File: src/rtl/tick_timer.sv
// tick_timer: programmable event timer counting upstream tick pulses.
// Emits a one-cycle expire pulse and sets a sticky irq when the period completes.
// Supports one-shot and periodic modes.
// Optional feature: define TICK_TIMER_CAPTURE_EN to add the count snapshot ports
// (cap_req, cap_val, cap_vld).
module tick_timer #(
    parameter int CNT_W      = 16,
    parameter int DEF_PERIOD = 10
) (
    input  logic             clk_in,
    input  logic             rst,
    input  logic             tick_in,
    input  logic             cfg_we,
    input  logic [CNT_W-1:0] cfg_period,
    input  logic             mode,
    input  logic             start,
    input  logic             stop,
    input  logic             irq_clr,
    output logic [CNT_W-1:0] count,
    output logic             busy,
    output logic             expire,
    output logic             irq
`ifdef TICK_TIMER_CAPTURE_EN
    ,
    input  logic             cap_req,
    output logic [CNT_W-1:0] cap_val,
    output logic             cap_vld
`endif
);

    typedef enum logic {
        IDLE = 1'b0,
        RUN  = 1'b1
    } state_t;

    state_t           state_q, state_d;
    logic [CNT_W-1:0] period_q, period_d;
    logic [CNT_W-1:0] count_d;
    logic             mode_q, mode_d;
    logic             expire_d;
    logic             irq_d;

    // Next-state and next-output decode; priority is stop > start > tick_in.
    always_comb begin
        state_d  = state_q;
        period_d = period_q;
        count_d  = count;
        mode_d   = mode_q;
        expire_d = 1'b0;
        irq_d    = irq;

        // A zero period is meaningless, so it is stored as 1.
        if (cfg_we) begin
            period_d = (cfg_period == '0) ? CNT_W'(1) : cfg_period;
        end

        case (state_q)
            IDLE: begin
                if (!stop && start) begin
                    mode_d  = mode;
                    count_d = '0;
                    state_d = RUN;
                end
            end
            RUN: begin
                if (stop) begin
                    state_d = IDLE;
                end else if (start) begin
                    mode_d  = mode;
                    count_d = '0;
                end else if (tick_in) begin
                    // >= rather than == so a period shrunk mid-run still expires.
                    if (count >= period_q - CNT_W'(1)) begin
                        expire_d = 1'b1;
                        count_d  = '0;
                        if (!mode_q) begin
                            state_d = IDLE;
                        end
                    end else begin
                        count_d = count + CNT_W'(1);
                    end
                end
            end
            default: state_d = IDLE;
        endcase

        // Setting by expiry wins over a simultaneous clear.
        if (expire_d) begin
            irq_d = 1'b1;
        end else if (irq_clr) begin
            irq_d = 1'b0;
        end
    end

    // State and registered outputs; busy is decoded from the next state so it is a flop.
    always_ff @(posedge clk_in) begin
        if (rst) begin
            state_q  <= IDLE;
            period_q <= CNT_W'(DEF_PERIOD);
            mode_q   <= 1'b0;
            count    <= '0;
            busy     <= 1'b0;
            expire   <= 1'b0;
            irq      <= 1'b0;
        end else begin
            state_q  <= state_d;
            period_q <= period_d;
            mode_q   <= mode_d;
            count    <= count_d;
            busy     <= (state_d == RUN);
            expire   <= expire_d;
            irq      <= irq_d;
        end
    end

`ifdef TICK_TIMER_CAPTURE_EN
    // Snapshot of the count as it stood before this edge's update.
    always_ff @(posedge clk_in) begin
        if (rst) begin
            cap_val <= '0;
            cap_vld <= 1'b0;
        end else begin
            cap_vld <= cap_req;
            if (cap_req) begin
                cap_val <= count;
            end
        end
    end
`endif

endmodule

File: config.mk
export PLATFORM = ihp-sg13g2
export DESIGN_NAME = tick_timer
export DESIGN_NICKNAME = d
export VERILOG_FILES = /design/src/rtl/tick_timer.sv
export SDC_FILE = /design/constraint.sdc
export NUM_CORES = 1
export LEC_CHECK = 0
export ABC_CLOCK_PERIOD_IN_PS = 2060
export BUFFER_PORTS_ARGS = -buffer_cell sg13g2_buf_2
export CAP_MARGIN = 20
export CORE_MARGIN = 22
export CORE_UTILIZATION = 43
export CTS_CLUSTER_DIAMETER = 150
export DETAILED_ROUTE_END_ITERATION = 16
export PLACE_DENSITY_LB_ADDON = 0.1
export SYNTH_ARGS = -nofsm -noshare
export SYNTH_HDL_FRONTEND = slang
export SYNTH_SLANG_ARGS = --single-unit
File: constraint.sdc
create_clock -name clk_in -period 2.06 [get_ports clk_in]
set_input_delay 0.618 -clock clk_in [delete_from_list [all_inputs] [get_ports clk_in]]
set_output_delay 0.618 -clock clk_in [all_outputs]
set_load 0.05 [all_outputs]
======== After elaboration in Yosys (flattened, before gate mapping) ========
Cells that the tools add are included.
operators by class
  bitwise logic cells ..................... 1
  equality and inequality tests ........... 4
  reductions and logical operators ........ 6
  mux-type cells .......................... 25
  order comparisons ....................... 1
  add/sub/neg operators ................... 2
operators by type and width
  cell                     count
  $mux W16                 6
  $pmux W16 S2             1
  $add A16 B1 Y16 const B  1
  $ge A16 B16 Y1           1
  $logic_not A16 Y1        1
  $mux W1                  16
  $sub A16 B1 Y16 const B  1
  $ne A2 B2 Y1 const B     3
  $reduce_and A3 Y1        2
  $pmux W1 S2              2
  $ne A3 B3 Y1 const B     1
  $reduce_bool A2 Y1       1
  $logic_and A1 B1 Y1      1
  $logic_not A1 Y1         1
  $not A1 Y1               1
word-level totals
  output and inout port bits .............. 19
  bits in registers ....................... 36
  word-level logic and storage cells ...... 45

======== Logic depth before layout (Yosys ltp) ========
  depth after elaboration ................. 8
  mapped depth ............................ 11
  gate-level depth less buffers ........... 9

======== Worst setup path before layout ========
OpenSTA, ideal clock, no wires.
  path kind ............................... input to register
  from .................................... input port tick_in
  to ...................................... register count[15]
  cell stages on the path ................. 9
  data arrival time ....................... 1.814 ns
  library setup time ...................... 0.124 ns
  path slack .............................. 0.122 ns
  cells stage by stage .................... a21oi_1 nor4_1 and4_1 and3_1 nand4_1 or2_1 xnor2_1 nand2_1 a21oi_1
between the ends
  word-level cells in the longest chain between the ends .. 2
ends and longest elaborated chain
  element                             RTL line  source
  from (decl)                         12        input logic tick_in,
  $ne A3 B3 Y1 (no source line)       n/a
  $reduce_and A3 Y1 (no source line)  n/a
  to (signal assigned)                109       count <= count_d;
  to (decl)                           19        output logic [CNT_W-1:0] count,
No other way between the ends.
A chain may end at the register's enable or synchronous reset.

======== Final worst setup path ========
  from .................................... register period_q[1]
  to ...................................... register irq
between the ends
  word-level cells in the longest chain between the ends .. 8
ends and longest elaborated chain
  element                                        RTL line  source
  from (decl)                                    37        logic [CNT_W-1:0] period_q, period_d;
  from (signal assigned)                         99        period_q <= CNT_W'(DEF_PERIOD);
  from (signal assigned)                         107       period_q <= period_d;
  $sub A16 B1 Y16 *                              73        if (count >= period_q - CNT_W'(1)) begin
  $ge A16 B16 Y1 *                               73
  $mux W1 *                                      73
  $mux W1 *                                      71        end else if (tick_in) begin
  $mux W1 *                                      68        end else if (start) begin
  $mux W1 *                                      66        if (stop) begin
  $mux W1 *                                      57        case (state_q)
  $mux W1 or $reduce_bool A2 Y1 (tied branches)  n/a
  to (signal assigned)                           112       irq <= irq_d;
  to (decl)                                      22        output logic irq
Mark *: on every way between the ends. The rest lies on a longest branch, timed or not.

==> impl_results.md <==
- Starting utilization of the core area: 44.7%
- Predominant post-synthesis flop cell: sg13g2_dfrbpq_1
- Post-synthesis cell type count: 36
- DR pass1 iterations: 4
- Largest fanout on the critical path: 8
- Max capacitance violation total: 0
- Internal power consumption: 0.00118 W
- Number of buffers inserted by port buffering: 42
- Number of antenna violations at the first check in global routing: 0
- Gate Count Post-Synth: 305
- Routed wire length: 8.91 mm
- Data arrival time of the worst path: 2.04 ns
- Number of nets with antenna violations after routing: 0
- Vias per std cell: 5.45
- Clock Path Buffers: 2
- Mean instance size in the synthesized netlist: roughly 15 sq um
- Final clock skew: 0.00908 ns
- Area after DPL: 5200 sq um
- Iteration-0 DRC count of the detailed router: 104
- Final setup vio count: 0
- Actual transition at the worst max-transition pin: 0.309 ns
- Total Routing Usage GR: 5.84%
- Post-route DRC violation count: 0
- Clock buffers created by TritonCTS: 9
- Hold_buf cts: 0
- Worst setup SP type: flip-flop
- Insertion delay of the later-clocked pin in the worst-skew pair: 0.23 ns
- Final instance area: between 5000 and 6000 sq um
- Highest achievable clock rate: slightly above 0.5 GHz
- Classification of the worst-slack hold path: flip-flop to flip-flop
- Maximum level of the CTS H-tree: 3
- Root Buffer Master: sg13g2_buf_4
- Area fraction of the dominant cell type after synthesis: 39.6%
- Reg clk slew, reported paths: 0.04 ns
- Max-fanout violation count: 0
- Top cells by area, synth: sg13g2_dfrbpq_1 (40%), sg13g2_a21oi_1 (7.3%), sg13g2_nand2_1 (6.2%)
- Site Rows: 26
- Clk sink count: 36
- Pwr Density: 266 nW/um^2
- Sequential Power Share: 67.8%
- Remaining Overflow, GRT: 0
- Setup TNS Final: 0 ns
- Detailed-placement wirelength estimate: 7.04 mm
- Required time at the endpoint of the critical path: 2.17 ns
- Run status: finished, final reports clean
- Category of the critical setup timing path: flip-flop to flip-flop
- Tapcell Cnt: 0
- Hold Violations, Final: 0
- Ant diodes: 0
- Net Sw Power: between 0.0002 and 0.0003 W
- Cell accounting for the most synthesized area: sg13g2_dfrbpq_1
- Minimum period implied by the final worst setup slack: between 1.5 and 2 ns
- Yosys Warn Count: 1
- Peak ir drop on the vdd network: 0.00368 V
- Post-DR wirelength/cell: 21.2 um
- Leakage power of the design: ~300 nW
- Share of the cycle needed by the critical path after routing: 93.8%
- Total Die Area: around 21000 sq um
- Relative area change from synthesis to final layout: 21.9%
- Number of vias after detailed routing: 2294
- Ports: 43
- TritonCTS clock tree: built
- Fraction of final layout cells with drive strength greater than 1: 19.7%
- Fraction of power consumed by combinational cells: ~8.6%
- CP endpoint kind: flip-flop
- Worst Hold Slack: 0.335 ns
- # nets final: 443
- Number of synthesized register bits: 36
- Vertical extent of the die: ~150 um
- Number of global-route vias before repair: ~2400
- Power, Total: 0.00144 W
- Seq/Total Area, Yosys: just under 40%
- Slew HR: ~88%
- Number of fill cells in the layout: 603
- Count of final max-slew check failures: 0
- Routability congestion estimate: between 0.5 and 0.6
- Setup repair after global routing missed its margin: yes
- Switching part of the total: 17.9%
- Chip width: 146 um
- Share of power burned in the clock network: 23.6%
- Core Box Area: 9950 sq um
- First-pass GRT wire length: between 10 and 15 mm
- Pin count of the biggest net entering global routing: 9
- Mapped cell area: 4450 sq um
==> power groups by stage <==
stage / clock (W) / combinational (W) / sequential, W
3_3_place_gp: 0 / 0.000120 / 0.000986
4_1_cts: 0.000353 / 0.000122 / 0.000975
6_report: 0.000341 / 0.000124 / 0.000977
2_1_floorplan: 0 / 0.0000764 / 0.000987
3_5_place_dp: 0 / 0.000121 / 0.000987
5_1_grt: 0.000380 / 0.000140 / 0.000978
==> final timing paths <==
check / start / to / slack [ns] / cells past startpoint
worst max-delay path: period_q[1]$_SDFFE_PP1P_ / irq$_SDFFE_PP0P_ / 0.13 / 13
worst min-delay path: mode_q$_SDFFE_PP0P_ / mode_q$_SDFFE_PP0P_ / 0.34 / 2
worst max register to register: period_q[1]$_SDFFE_PP1P_ / irq$_SDFFE_PP0P_ / 0.13 / 13
worst min register to register: mode_q$_SDFFE_PP0P_ / mode_q$_SDFFE_PP0P_ / 0.34 / 2
==> area by class of cell <==
class                   count  area (sq um)  area share [%]
clock buffers               9           131            2.41
clock inverters             4          21.8           0.401
tie cells                  36           261            4.82
flip-flops and latches     36          1770            32.6
multi-input cells         240          2480            45.7
repair buffers             77           662            12.2
inverters                  19           103            1.91
==> kinds of logic after synthesis <==
family / after synthesis / synth area share [%]
flip-flops: 36 / 39.6
multiplexers: 7 / 2.89
AO/OA/AOI/OAI: 76 / 17.5
other: 1 / 0.163
buffers and inverters: 28 / 5.14
XOR/XNOR: 18 / 5.87
AND/OR/NAND/NOR: 139 / 28.8
==> what timing repair did <==
item,in CTS,in global routing
endpoints found under the setup margin,5,19
pin swaps,0,14
resized for setup,1,13
setup buffers,0,4
==> Yosys cell counts (2+ instances only) <==
cell type and number:
sg13g2_a22oi_1 4, sg13g2_nand3_1 13, sg13g2_nand2b_1 22, sg13g2_a21oi_2 10
sg13g2_mux2_1 6, sg13g2_nor2b_1 6, sg13g2_dlygate4sd2_1 2, sg13g2_and4_1 2
sg13g2_nand2_1 38, sg13g2_o21ai_1 20, sg13g2_inv_1 19, sg13g2_or4_1 4
sg13g2_nor2_1 15, sg13g2_nor3_1 11, sg13g2_and3_1 3, sg13g2_a21o_1 2
sg13g2_xnor2_1 14, sg13g2_nand4_1 5, sg13g2_nor4_1 4, sg13g2_buf_1 5
sg13g2_and2_1 2, sg13g2_or2_1 5, sg13g2_dfrbpq_1 36, sg13g2_a221oi_1 4
sg13g2_xor2_1 4, sg13g2_a21oi_1 36, sg13g2_nand3b_1 3, sg13g2_nor4_2 2
==> worst max-delay path, cell delays in order, from the launching register on <==
cell             delay (ns)
sg13g2_dfrbpq_2        0.20
sg13g2_nor4_2          0.23
sg13g2_buf_2           0.15
sg13g2_nand4_1         0.14
sg13g2_buf_2           0.15
sg13g2_or3_1           0.20
sg13g2_and4_2          0.14
sg13g2_buf_1           0.07
sg13g2_nand2b_1        0.08
sg13g2_o21ai_1         0.09
sg13g2_a221oi_1        0.06
sg13g2_buf_2           0.12
sg13g2_buf_8           0.09
sg13g2_a21o_1          0.10
==> placed cells by master, fill, tap and decap left out, types with 5 or more instances in the layout <==
master and n:
sg13g2_a21oi_1 34, sg13g2_a21oi_2 12, sg13g2_buf_1 28, sg13g2_buf_2 48, sg13g2_buf_4 9, sg13g2_dfrbpq_1 33
sg13g2_inv_1 23, sg13g2_mux2_1 6, sg13g2_nand2_1 38, sg13g2_nand2b_1 22, sg13g2_nand3_1 13, sg13g2_nand4_1 5
sg13g2_nor2_1 14, sg13g2_nor2b_1 6, sg13g2_nor3_1 10, sg13g2_o21ai_1 20, sg13g2_or2_1 5, sg13g2_tiehi 36
sg13g2_xnor2_1 14
==> stage by stage <==
step,std cells,worst slack (ns),utilization [%]
floorplan,340,0.122,-
global placement,404,0.0573,52.3
CTS,417,0.0146,53.8
detailed placement,404,0.0128,52.3
global route,421,-0.0520,54.5
finish,421,0.127,54.5
==> state kept, by name (all words and copies together), names as in the netlist <==
signal,count
mode_q,1
state_q,1
count,16
irq,1
expire,1
period_q,16
==> per-layer routing <==
layer	wire, um	global-route usage (%)	up-vias
Metal3	3790	9.28	22
Metal1	-	-	1284
Metal4	105	0	2
Metal5	29	0	-
Metal2	4990	14.7	986
(Power assumes the default switching activity.)
